===== src/rtl/h14rx_tmds_align_decode.sv =====
// Receive-side TMDS channel: hunts for the word boundary using runs of control tokens,
// then decodes 8b data / 2b control. Streaming, one word in and one word out per clock.
module h14rx_tmds_align_decode #(
  parameter int LockCount     = 12,
  parameter int SearchTimeout = 4096,
  parameter int LossTimeout   = 8192
) (
  input  logic       pixel_clk,
  input  logic       rst,
  input  logic [9:0] tmds_word,
  output logic [7:0] data,
  output logic [1:0] ctrl,
  output logic       de,
  output logic       locked,
  output logic [3:0] bit_offset,
  output logic       fsm_state
);

  localparam int TmoMax = (SearchTimeout > LossTimeout) ? SearchTimeout : LossTimeout;
  localparam int TmoW   = $clog2(TmoMax);
  localparam int RunW   = $clog2(LockCount + 1);
  localparam logic [TmoW-1:0] SearchLast = TmoW'(SearchTimeout - 1);
  localparam logic [TmoW-1:0] LossLast   = TmoW'(LossTimeout - 1);
  localparam logic [RunW-1:0] RunFull    = RunW'(LockCount);

  typedef enum logic {S_SEARCH = 1'b0, S_LOCKED = 1'b1} state_t;

  state_t          state_q, state_d;
  logic [9:0]      w0_q, w1_q;
  logic [TmoW-1:0] tmo_q, tmo_d;
  logic [RunW-1:0] run_q, run_d, run_inc;
  logic [3:0]      off_q, off_d, off_next;
  logic [7:0]      data_q, data_d;
  logic [1:0]      ctrl_q, ctrl_d;
  logic            de_q, de_d;

  logic [19:0] window;
  logic [9:0]  aligned;
  logic        is_ctrl;
  logic [1:0]  token;
  logic [7:0]  qv, dec;
  logic        lock_now;

  // w1 is the older word, so the window is in serial order from bit 0 upward.
  assign window  = {w0_q, w1_q};
  assign aligned = 10'(window >> off_q);

  always_comb begin
    is_ctrl = 1'b1;
    token   = 2'b00;
    case (aligned)
      10'h354: token = 2'b00;
      10'h0AB: token = 2'b01;
      10'h154: token = 2'b10;
      10'h2AB: token = 2'b11;
      default: is_ctrl = 1'b0;
    endcase
  end

  always_comb begin
    qv     = aligned[9] ? ~aligned[7:0] : aligned[7:0];
    dec    = '0;
    dec[0] = qv[0];
    for (int i = 1; i < 8; i++) begin
      dec[i] = aligned[8] ? (qv[i] ^ qv[i-1]) : ~(qv[i] ^ qv[i-1]);
    end
  end

  assign lock_now = (state_q == S_LOCKED);

  always_comb begin
    off_next = (off_q == 4'd9) ? 4'd0 : off_q + 4'd1;
    run_inc  = (run_q == RunFull) ? run_q : run_q + RunW'(1);
    state_d  = state_q;
    run_d    = run_q;
    tmo_d    = tmo_q;
    off_d    = off_q;
    case (state_q)
      S_SEARCH: begin
        run_d = is_ctrl ? run_inc : '0;
        tmo_d = tmo_q + TmoW'(1);
        // Lock takes priority over a slip on the same edge.
        if (run_d == RunFull) begin
          state_d = S_LOCKED;
          run_d   = '0;
          tmo_d   = '0;
        end else if (tmo_q == SearchLast) begin
          off_d = off_next;
          run_d = '0;
          tmo_d = '0;
        end
      end
      S_LOCKED: begin
        run_d = '0;
        if (is_ctrl) begin
          tmo_d = '0;
        end else if (tmo_q == LossLast) begin
          state_d = S_SEARCH;
          off_d   = off_next;
          tmo_d   = '0;
        end else begin
          tmo_d = tmo_q + TmoW'(1);
        end
      end
      default: state_d = S_SEARCH;
    endcase
  end

  always_comb begin
    data_d = 8'h00;
    ctrl_d = 2'b00;
    de_d   = 1'b0;
    if (lock_now) begin
      if (is_ctrl) begin
        ctrl_d = token;
      end else begin
        de_d   = 1'b1;
        data_d = dec;
        ctrl_d = ctrl_q;
      end
    end
  end

  always_ff @(posedge pixel_clk) begin
    if (rst) begin
      state_q <= S_SEARCH;
      w0_q    <= '0;
      w1_q    <= '0;
      tmo_q   <= '0;
      run_q   <= '0;
      off_q   <= '0;
      data_q  <= '0;
      ctrl_q  <= '0;
      de_q    <= 1'b0;
    end else begin
      state_q <= state_d;
      w0_q    <= tmds_word;
      w1_q    <= w0_q;
      tmo_q   <= tmo_d;
      run_q   <= run_d;
      off_q   <= off_d;
      data_q  <= data_d;
      ctrl_q  <= ctrl_d;
      de_q    <= de_d;
    end
  end

  assign data       = data_q;
  assign ctrl       = ctrl_q;
  assign de         = de_q;
  assign locked     = lock_now;
  assign bit_offset = off_q;
  assign fsm_state  = state_q;

endmodule


===== config.mk =====
export PLATFORM = asap7
export DESIGN_NAME = h14rx_tmds_align_decode
export DESIGN_NICKNAME = d
export VERILOG_FILES = /design/src/rtl/h14rx_tmds_align_decode.sv
export SDC_FILE = /design/constraint.sdc
export NUM_CORES = 1
export LEC_CHECK = 0
export ABC_AREA = 0
export BUFFER_PORTS_ARGS = -buffer_cell BUFx2_ASAP7_75t_R
export CAP_MARGIN = 40
export CORE_UTILIZATION = 62
export CORNER = BC
export DETAILED_ROUTE_END_ITERATION = 8
export PLACE_DENSITY_LB_ADDON = 0.15
export SYNTH_ARGS = -nofsm -noshare
export SYNTH_HDL_FRONTEND = slang
export SYNTH_SLANG_ARGS = --single-unit

===== constraint.sdc =====
# times in ps, capacitances in fF
create_clock -name pixel_clk -period 790 [get_ports pixel_clk]
set_clock_uncertainty 15 [all_clocks]
set_input_delay 158 -clock pixel_clk [delete_from_list [all_inputs] [get_ports pixel_clk]]
set_output_delay 158 -clock pixel_clk [all_outputs]
set_load 5 [all_outputs]

==> impl_metrics.py, run 1 <==
metrics = {
    "outcome": {
        "outcome": "finished, final reports clean",
    },
    "clock_network": {
        "cts_buffer_depth": 2,
        "cts.sinks": 53,
        "cts_setup_buffers": 0,
        "cts_resized": 0,
        "cts-buffers-inserted": 5,
        "hold_buffers": 0,
        "cts-root-buf": "BUFx2",
        "cts_tree": "built",
        "insertion_delay_ps": 45,
        "cts_max_level": 2,
        "clkSlewWorstSetupHoldPaths_ps": 38,
    },
    "drt": {
        "firstDrtPassIters": 4,
        "drt_iter0_markers": 82,
        "ant_nets": 0,
        "avgViaCountPerCell": 7.50,
        "remaining_drc_errors": 0,
        "wire_per_inst_um": 1.89,
        "vias": 3517,
        "drt_wl_total_um": 887,
    },
    "synthesis": {
        "synth-async-reset-ratio": 0,
        "yosysSeqAreaShare": 0.297,
        "synth_compound_area_frac": 0.276,
        "yosysWarningCount": 1,
        "yosys.area_share.simple": 0.297,
        "synthFlopType": "DFFHQNx1",
        "synth_xor_area_frac": 0.0492,
        "synth_comb_area_leader": "simple AND/OR/NAND/NOR gates",
        "synth_fp_nets": 403,
        "yosysUniqueCellTypes": 42,
        "syn_inst": 391,
        "netlist_area_um2": 52.1,
        "synthAdderAreaFrac": 0,
        "syn_area_per_cell_um2": 0.133,
        "ys_ff_latch": 53,
    },
    "timing": {
        "grt_setup_unrepaired": "no",
        "setup_viol": 0,
        "hold_violations": 0,
        "worst_slack_ps": 351,
        "post-route-min-period_ps": 439,
        "timing.final.crit_share": 0.556,
        "maxSlewHeadroom": 0.516,
        "report.final.slew_viol_count": 0,
        "fin_setup_tns_ps": 0,
        "tightest_slew_ps": 155,
        "max_freq_mhz": 2280,
    },
    "critical_path": {
        "crit_start": "bit_offset[0]$_SDFFE_PP0P_",
        "regToRegSetupSlack_ps": 351,
        "ff2ff_path_depth": 9,
        "rr_startpoint": "bit_offset[0]$_SDFFE_PP0P_",
        "max_stage_delay_ps": 103,
        "r2r-end": "tmo_q[9]$_SDFF_PP0_",
        "path_max_fanout": 26,
        "required_ps": 810,
        "critPathLaunchType": "register",
        "endpoint": "tmo_q[9]$_SDFF_PP0_",
        "endpoint_kind": "register",
        "worst_path_max_delay_cell": "DFFHQNx1",
        "criticalPathCategory": "reg -> reg",
        "path_cells": "INVx2, OA211x2, OA33x2, NAND2x1, OR4x1, NOR3x1, OR2x2, AOI21x1, AND3x1",
        "cp.arrival_ps": 459,
    },
    "cells_and_area": {
        "fin_nets": 414,
        "layout_common_cells": "DFFHQNx1 (53), AND2x2 (38), BUFx2 (34), INVx1 (28)",
        "layout-drive-gt1-share": 0.444,
        "area_delta_synth_final_pct": 4.53,
        "diodes": 0,
        "final_cells": 469,
        "final_area_um2": 54.5,
        "final_common_cell": "DFFHQNx1",
    },
    "pwr": {
        "p_sw_frac": 0.260,
        "pwr-share-clk": 0.299,
        "power_leakage_nw": 36.0,
        "internal_power_w": 0.000136,
        "powerDensity_nw_per_um2": 3370,
        "vdd_drop_max_mv": 0.918,
        "comb_power_share": 0.124,
        "power.switching_w": 0.0000477,
        "pwr-share-seq": 0.577,
    },
    "placement": {
        "place_area_um2": 53.7,
        "dp.cells": 461,
        "place_ws_ps": 356,
        "place_congestion": 0.615,
        "dp_hpwl_um": 681,
        "port_buffers": 28,
    },
    "floorplan": {
        "coreArea_um2": 81.3,
        "dieArea_um2": 125,
        "die_h_um": 11.2,
        "fp.dieW_um": 11.2,
        "io_pins": 29,
        "rows": 33,
        "start_util": 0.641,
    },
    "global_route": {
        "grt_pass1_wl_mm": 1.44,
        "grt_usage": 0.0885,
        "grt_pass1_vias": 3095,
        "grt_max_degree": 28,
        "grt_overflow": 0,
    },
    "hold_path": {
        "min_path_type": "reg -> reg",
        "hold_depth": 1,
    },
    "flow_run": {
        "drv_cap": 0,
    },
}
-- power groups by stage --
stage	clock [W]	sequential [W]	combinational (W)
after floorplan	0	0.000109	0.0000203
after global routing	0.0000581	0.000106	0.0000236
final	0.0000550	0.000106	0.0000227
after CTS	0.0000558	0.000106	0.0000227
after detailed placement	0	0.000110	0.0000227
after global placement	0	0.000110	0.0000225
-- registers in the layout, summed over array words and instances (netlist names) --
name,cells
de,1
run_q,4
fsm_state,1
w1_q,10
tmo_q,13
ctrl,2
data,8
bit_offset,4
w0_q,10
-- stage by stage --
step,hold slack (ps),utilization,power [W]
4_1_cts,26.8,0.670,0.000184
3_5_place_dp,27.1,0.660,0.000132
5_1_grt,29.2,0.670,0.000188
6_report,27.1,0.670,0.000184
2_1_floorplan,23.3,-,0.000129
3_3_place_gp,26.8,0.658,0.000132
-- critical path, delay by kind of cell (launching register included) --
kind / cells / cell delay (ps)
and+or+nand+nor: 5 / 116
DFF: 1 / 103
AOI/OAI and AO/OA: 3 / 119
buffers and inverters: 1 / 64
-- cells by family after synthesis --
family | count (synthesis)
compound gates | 102
xor+xnor | 16
buf+inv | 58
flops | 53
simple gates | 162
-- synthesized netlist by cell type (2+ instances only) --
| cell type | n | area share |
|---|---|---|
| DFFHQNx1 | 53 | 0.30 |
| AND2x2 | 38 | 0.064 |
| INVx1 | 28 | 0.023 |
| NAND2x1 | 27 | 0.045 |
| NOR2x1 | 27 | 0.045 |
| OA211x2 | 24 | 0.054 |
| AND3x1 | 19 | 0.032 |
| AO211x2 | 18 | 0.081 |
| OR3x1 | 16 | 0.027 |
| OA21x2 | 15 | 0.029 |
| AO21x1 | 14 | 0.023 |
| BUFx2 | 14 | 0.020 |
| OR2x2 | 10 | 0.017 |
| AOI211x1 | 9 | 0.030 |
| XNOR2x2 | 9 | 0.028 |
| OR4x1 | 7 | 0.014 |
| XOR2x2 | 7 | 0.022 |
| AO33x2 | 4 | 0.011 |
| BUFx4f | 4 | 0.0090 |
| NAND2x2 | 4 | 0.011 |
| AOI21x1 | 3 | 0.0067 |
| BUFx3 | 3 | 0.0050 |
| BUFx6f | 3 | 0.0084 |
| INVx2 | 3 | 0.0034 |
| NAND3x1 | 3 | 0.0092 |
| NOR3x1 | 3 | 0.0092 |
| OA33x2 | 3 | 0.0084 |
| OAI21x1 | 3 | 0.0067 |
| AND4x1 | 2 | 0.0039 |
| AO221x1 | 2 | 0.0056 |
| AOI22x1 | 2 | 0.0056 |
| BUFx12f | 2 | 0.010 |
| OAI22x1 | 2 | 0.0056 |
| OR5x1 | 2 | 0.0045 |
-- layout make-up --
cell class	count	area (µm²)
Clock buffer	7	0.671
Clock inverter	1	0.117
Fill cell	448	26.8
Inverter	32	1.52
Multi-Input combinational cell	280	32.4
Sequential cell	53	15.5
Tap cell	66	1.92
Timing Repair Buffer	30	2.36
-- worst min-delay path by stage --
stage,from,to,slack (ps)
2_1_floorplan,w0_q[6]$_SDFF_PP0_,w1_q[6]$_SDFF_PP0_,23
3_3_place_gp,w0_q[9]$_SDFF_PP0_,w1_q[9]$_SDFF_PP0_,27
3_5_place_dp,w0_q[9]$_SDFF_PP0_,w1_q[9]$_SDFF_PP0_,27
4_1_cts,w0_q[9]$_SDFF_PP0_,w1_q[9]$_SDFF_PP0_,27
5_1_grt,w0_q[9]$_SDFF_PP0_,w1_q[9]$_SDFF_PP0_,29
6_report,w0_q[2]$_SDFF_PP0_,w1_q[2]$_SDFF_PP0_,27
-- metal layers --
metal	vias to the layer above	GRT usage	wire length (µm)
M6	0	0	0
M4	20	0.0273	92
M5	0	0.0202	19
M2	1900	0.206	342
M3	204	0.177	432
M7	-	0	0
M1	1393	-	-
(Power assumes the default switching activity.)
==> run 2: changes to the inputs <==
CORE_UTILIZATION = 61   (was 62)
clock period = 450 ps   (was 790 ps; I/O delays follow)
==> run 2 against run 1 <==
  * Routed wire length fell by 1.2%
  * Combinational power rose by 75%
  * Critical path depth rose by 1
  * Cell area rose by 0.86%
  * Maximum frequency rose by 13%
  * Sequential cell count did not move
  * Via count fell by 1.5%
  * Largest cell class unchanged
  * Highest routed layer is now M6
==> impl_metrics.py, run 2 (same netlist as run 1, synthesis figures left out) <==
metrics = {
    "timing": {
        "tightest_slew_ps": 122,
        "hold_violations": 0,
        "maxSlewHeadroom": 0.618,
        "setup_viol": 0,
        "timing.final.crit_share": 0.861,
        "grt_setup_unrepaired": "no",
        "report.final.slew_viol_count": 0,
        "post-route-min-period_ps": 387,
        "max_freq_mhz": 2580,
        "hold_ws_ps": 27.9,
        "fin_setup_tns_ps": 0,
    },
    "critical_path": {
        "required_ps": 470,
        "rr_startpoint": "bit_offset[1]$_SDFFE_PP0P_",
        "worst_path_max_delay_cell": "DFFHQNx1",
        "criticalPathCategory": "reg -> reg",
        "path_max_fanout": 32,
        "endpoint_kind": "register",
        "ff2ff_path_depth": 10,
        "path_cells": "BUFx6f, AND2x2, AO211x2, AO33x2, NOR2x1, OR5x1, OR4x2, NAND3x2, AND3x1, OA31x2",
        "regToRegSetupSlack_ps": 63,
        "cp.arrival_ps": 408,
        "r2r-end": "bit_offset[3]$_SDFFE_PP0P_",
        "critPathLaunchType": "register",
        "max_stage_delay_ps": 93,
    },
    "cells_and_area": {
        "layout_common_cells": "DFFHQNx1 (53), AND2x2 (38), BUFx2 (33), INVx1 (28)",
        "fin_nets": 418,
        "top_register": "tmo_q",
        "final_common_cell": "DFFHQNx1",
        "area_delta_synth_final_pct": 5.43,
        "utilization": 0.672,
        "final_area_um2": 55.0,
        "layout-drive-gt1-share": 0.450,
        "reg.largest.list": "tmo_q x13, w0_q x10, w1_q x10",
        "largest_reg_flops": 13,
        "diodes": 0,
    },
    "drt": {
        "remaining_drc_errors": 0,
        "drt_iter0_markers": 109,
        "ant_nets": 0,
        "wire_per_inst_um": 1.85,
        "vias": 3466,
        "avgViaCountPerCell": 7.33,
        "dr_wl_m3_um": 428,
        "wl_m4_um": 89,
        "wirelength_m2_um": 338,
        "firstDrtPassIters": 4,
        "drt_wl_total_um": 876,
    },
    "hold_path": {
        "hold_depth": 1,
        "min_path_type": "reg -> reg",
        "min_to": "w1_q[9]$_SDFF_PP0_",
        "worstHoldStart": "w0_q[9]$_SDFF_PP0_",
    },
    "floorplan": {
        "io_pins": 29,
        "rows": 33,
        "dieArea_um2": 126,
        "fp.dieW_um": 11.2,
        "die_h_um": 11.2,
        "coreArea_um2": 81.8,
        "start_util": 0.637,
    },
    "placement": {
        "port_buffers": 28,
        "place_area_um2": 54.0,
        "dp_hpwl_um": 694,
        "place_congestion": 0.607,
    },
    "clock_network": {
        "hold_buffers": 0,
        "cts_buffer_depth": 2,
        "cts.sinks": 53,
        "cts_tree": "built",
        "clkSlewWorstSetupHoldPaths_ps": 38,
        "cts_max_level": 2,
        "insertion_delay_ps": 45,
        "cts_setup_buffers": 0,
        "cts-root-buf": "BUFx2",
        "cts_resized": 0,
        "cts-buffers-inserted": 5,
    },
    "outcome": {
        "outcome": "finished, final reports clean",
    },
    "pwr": {
        "power_leakage_nw": 36.3,
        "powerDensity_nw_per_um2": 5860,
        "vdd_drop_max_mv": 1.86,
    },
    "flow_run": {
        "drv_cap": 0,
    },
    "global_route": {
        "grt_overflow": 0,
        "grt_max_degree": 33,
        "grt_pass1_vias": 3156,
        "grt_pass1_wl_mm": 1.44,
        "grt_usage": 0.0877,
    },
}
[run 2: where the power goes]
part / internal (W) / switching [W] / leakage [nW] / total (W)
logic: 0.0000226 / 0.0000172 / 27.0 / 0.0000398
registers: 0.000180 / 0.00000583 / 8.66 / 0.000186
clock network: 0.0000345 / 0.0000616 / 0.589 / 0.0000961
[run 2: worst max path at each step]
stage                                       endpoint                        from  depth (start not counted)
after floorplan           bit_offset[3]$_SDFFE_PP0P_         tmo_q[0]$_SDFF_PP0_                          9
after global placement    bit_offset[3]$_SDFFE_PP0P_  bit_offset[1]$_SDFFE_PP0P_                         10
after detailed placement  bit_offset[3]$_SDFFE_PP0P_  bit_offset[1]$_SDFFE_PP0P_                         10
after CTS                 bit_offset[3]$_SDFFE_PP0P_  bit_offset[1]$_SDFFE_PP0P_                         10
after global routing            tmo_q[11]$_SDFF_PP0_  bit_offset[1]$_SDFFE_PP0P_                         10
final                     bit_offset[3]$_SDFFE_PP0P_  bit_offset[1]$_SDFFE_PP0P_                         10
[run 2: stage by stage]
step                instances  total power [W]  setup slack, ps
floorplan                 391         0.000227              131
global placement          465         0.000232             72.6
detailed placement        465         0.000232             69.6
CTS                       473         0.000323             67.9
global route              473         0.000329             50.9
finish                    473         0.000322             62.7
[run 2: layer usage]
layer,up-vias,GRT usage,share of wire
M1,1401,-,-
M2,1829,0.202,0.39
M3,195,0.179,0.49
M4,37,0.0252,0.10
M5,4,0.0194,0.022
M6,0,0,0.0011
M7,-,0,0
[run 2: area by class of cell]
cell class                      count  area (µm²)
Clock buffer                        6       0.598
Clock inverter                      2       0.394
Fill cell                         446        26.8
Inverter                           32        1.52
Multi-Input combinational cell    280        32.4
Sequential cell                    53        15.5
Tap cell                           66        1.92
Timing Repair Buffer               34        2.62
[run 2: worst max-delay path, delay by kind of cell (launching register included)]
| family | cells | cell delay [ps] |
|---|---|---|
| AND/OR/NAND/NOR | 6 | 158 |
| flip-flops | 1 | 93 |
| AO/OA/AOI/OAI | 3 | 66 |
| buffers and inverters | 1 | 37 |
==> run 3: changes to the inputs <==
BUFFER_PORTS_ARGS = unset   (was -buffer_cell BUFx2_ASAP7_75t_R)
CORE_UTILIZATION = 62   (was 61)
DONT_BUFFER_PORTS = 1   (was unset)
==> run 3 against run 2 <==
  * Power grew 13%
  * Count of clock-buffer cells in the layout grew 1
  * Routed wire length grew 1.1%
  * Sequential cell count is the same
  * Critical path type unchanged
  * Largest cell class unchanged
==> impl_metrics.py, run 3 (same netlist as run 1, synthesis figures left out) <==
metrics = {
    "outcome": {
        "outcome": "finished, final reports clean",
    },
    "clock_network": {
        "cts-buffers-inserted": 5,
        "cts.sinks": 53,
        "cts_max_level": 2,
        "cts-root-buf": "BUFx2",
        "clkSlewWorstSetupHoldPaths_ps": 39,
        "cts_setup_buffers": 0,
        "hold_buffers": 0,
        "cts_resized": 0,
        "cts_tree": "built",
        "insertion_delay_ps": 45,
        "cts_buffer_depth": 2,
    },
    "cells_and_area": {
        "fin_nets": 388,
        "diodes": 0,
        "layout-drive-gt1-share": 0.406,
        "largest_reg_flops": 13,
        "layout_common_cells": "DFFHQNx1 (53), AND2x2 (38), INVx1 (28), NAND2x1 (27), NOR2x1 (27)",
        "reg.largest.list": "tmo_q x13, w0_q x10, w1_q x10",
        "area_delta_synth_final_pct": 2.32,
        "top_register": "tmo_q",
        "final_cells": 443,
        "final_common_cell": "DFFHQNx1",
    },
    "critical_path": {
        "regToRegSetupSlack_ps": 83,
        "rr_startpoint": "bit_offset[1]$_SDFFE_PP0P_",
        "required_ps": 472,
        "path_max_fanout": 52,
        "criticalPathCategory": "reg -> reg",
        "cp.arrival_ps": 389,
        "r2r-end": "bit_offset[3]$_SDFFE_PP0P_",
        "critPathLaunchType": "register",
        "ff2ff_path_depth": 10,
        "endpoint_kind": "register",
    },
    "floorplan": {
        "die_h_um": 11.2,
        "dieArea_um2": 125,
        "coreArea_um2": 81.3,
        "rows": 33,
        "fp.dieW_um": 11.2,
        "start_util": 0.641,
        "io_pins": 29,
    },
    "flow_run": {
        "drv_cap": 0,
    },
    "timing": {
        "setup_viol": 0,
        "maxSlewHeadroom": 0.708,
        "post-route-min-period_ps": 367,
        "worst_slack_ps": 82.9,
        "timing.final.crit_share": 0.816,
        "report.final.slew_viol_count": 0,
        "fin_setup_tns_ps": 0,
        "tightest_slew_ps": 93.3,
        "hold_violations": 0,
        "hold_ws_ps": 21.4,
        "grt_setup_unrepaired": "no",
        "max_freq_mhz": 2720,
    },
    "drt": {
        "drt_wl_total_um": 886,
        "remaining_drc_errors": 0,
        "ant_nets": 0,
        "vias": 3354,
        "drt_iter0_markers": 97,
        "wire_per_inst_um": 2.00,
        "avgViaCountPerCell": 7.57,
        "firstDrtPassIters": 4,
    },
    "placement": {
        "port_buffers": 0,
        "dp.cells": 435,
        "place_ws_ps": 95.7,
        "dp_hpwl_um": 673,
        "place_congestion": 0.576,
    },
    "pwr": {
        "powerDensity_nw_per_um2": 6840,
        "power_leakage_nw": 34.9,
        "vdd_drop_max_mv": 2.22,
    },
    "hold_path": {
        "min_to": "w1_q[1]$_SDFF_PP0_",
        "hold_depth": 1,
        "min_path_type": "in -> reg",
        "worstHoldStart": "rst",
    },
    "global_route": {
        "grt_overflow": 0,
        "grt_usage": 0.0871,
        "grt_pass1_vias": 3018,
        "grt_pass1_wl_mm": 1.42,
        "grt_max_degree": 53,
    },
}
## run 3: changes by cell type in the layout (fill, tap and decap cells not counted), sizes merged
cell  change
INV       -1
BUF      -29
## run 3: power breakdown
part,switching (W),total [W],internal (W),leakage [nW]
clock network,0.0000637,0.000142,0.0000780,1.25
registers,0.00000582,0.000186,0.000180,8.66
logic,0.0000159,0.0000369,0.0000210,25.0
total,0.0000854,0.000365,0.000279,34.9
## run 3: area by class of cell
class	count	area, µm²
multi-input cells	280	32.4
fillers	436	28.0
flip-flops and latches	53	15.5
well taps	66	1.92
inverters	32	1.52
clock buffers	7	1.24
repair buffers	4	0.408
clock inverters	1	0.350
## run 3: stage by stage
stage               area [µm²]  total power, W  utilization
global route              53.3        0.000371        0.656
detailed placement        51.7        0.000229        0.636
CTS                       53.3        0.000365        0.656
finish                    53.3        0.000365        0.656
floorplan                 52.1        0.000227            -
global placement          51.7        0.000229        0.636
## run 3: critical path, stage by stage (launching register included)
cell,delay (ps)
DFFHQNx1,44
BUFx6f,27
INVx6,33
AO211x2,35
AO33x2,25
NOR2x1,15
OR5x1,40
OR4x2,40
NAND3x2,21
AND3x1,22
OA31x2,20
## run 3: how the worst max path moves through the flow
stage / from / endpoint / slack [ps] / cells past startpoint
after floorplan: tmo_q[0]$_SDFF_PP0_ / bit_offset[3]$_SDFFE_PP0P_ / 131 / 9
after global placement: bit_offset[3]$_SDFFE_PP0P_ / bit_offset[3]$_SDFFE_PP0P_ / 99 / 10
after detailed placement: bit_offset[1]$_SDFFE_PP0P_ / bit_offset[3]$_SDFFE_PP0P_ / 96 / 10
after CTS: bit_offset[1]$_SDFFE_PP0P_ / bit_offset[3]$_SDFFE_PP0P_ / 93 / 10
after global routing: bit_offset[1]$_SDFFE_PP0P_ / bit_offset[3]$_SDFFE_PP0P_ / 75 / 10
final: bit_offset[1]$_SDFFE_PP0P_ / bit_offset[3]$_SDFFE_PP0P_ / 83 / 10
## run 3: metal layers
layer / wire length, µm / GRT usage / part of all wire
M7: 0 / 0 / 0
M6: 0 / 0 / 0
M5: 20 / 0.0179 / 0.023
M4: 71 / 0.0237 / 0.080
M3: 421 / 0.170 / 0.48
M2: 372 / 0.212 / 0.42
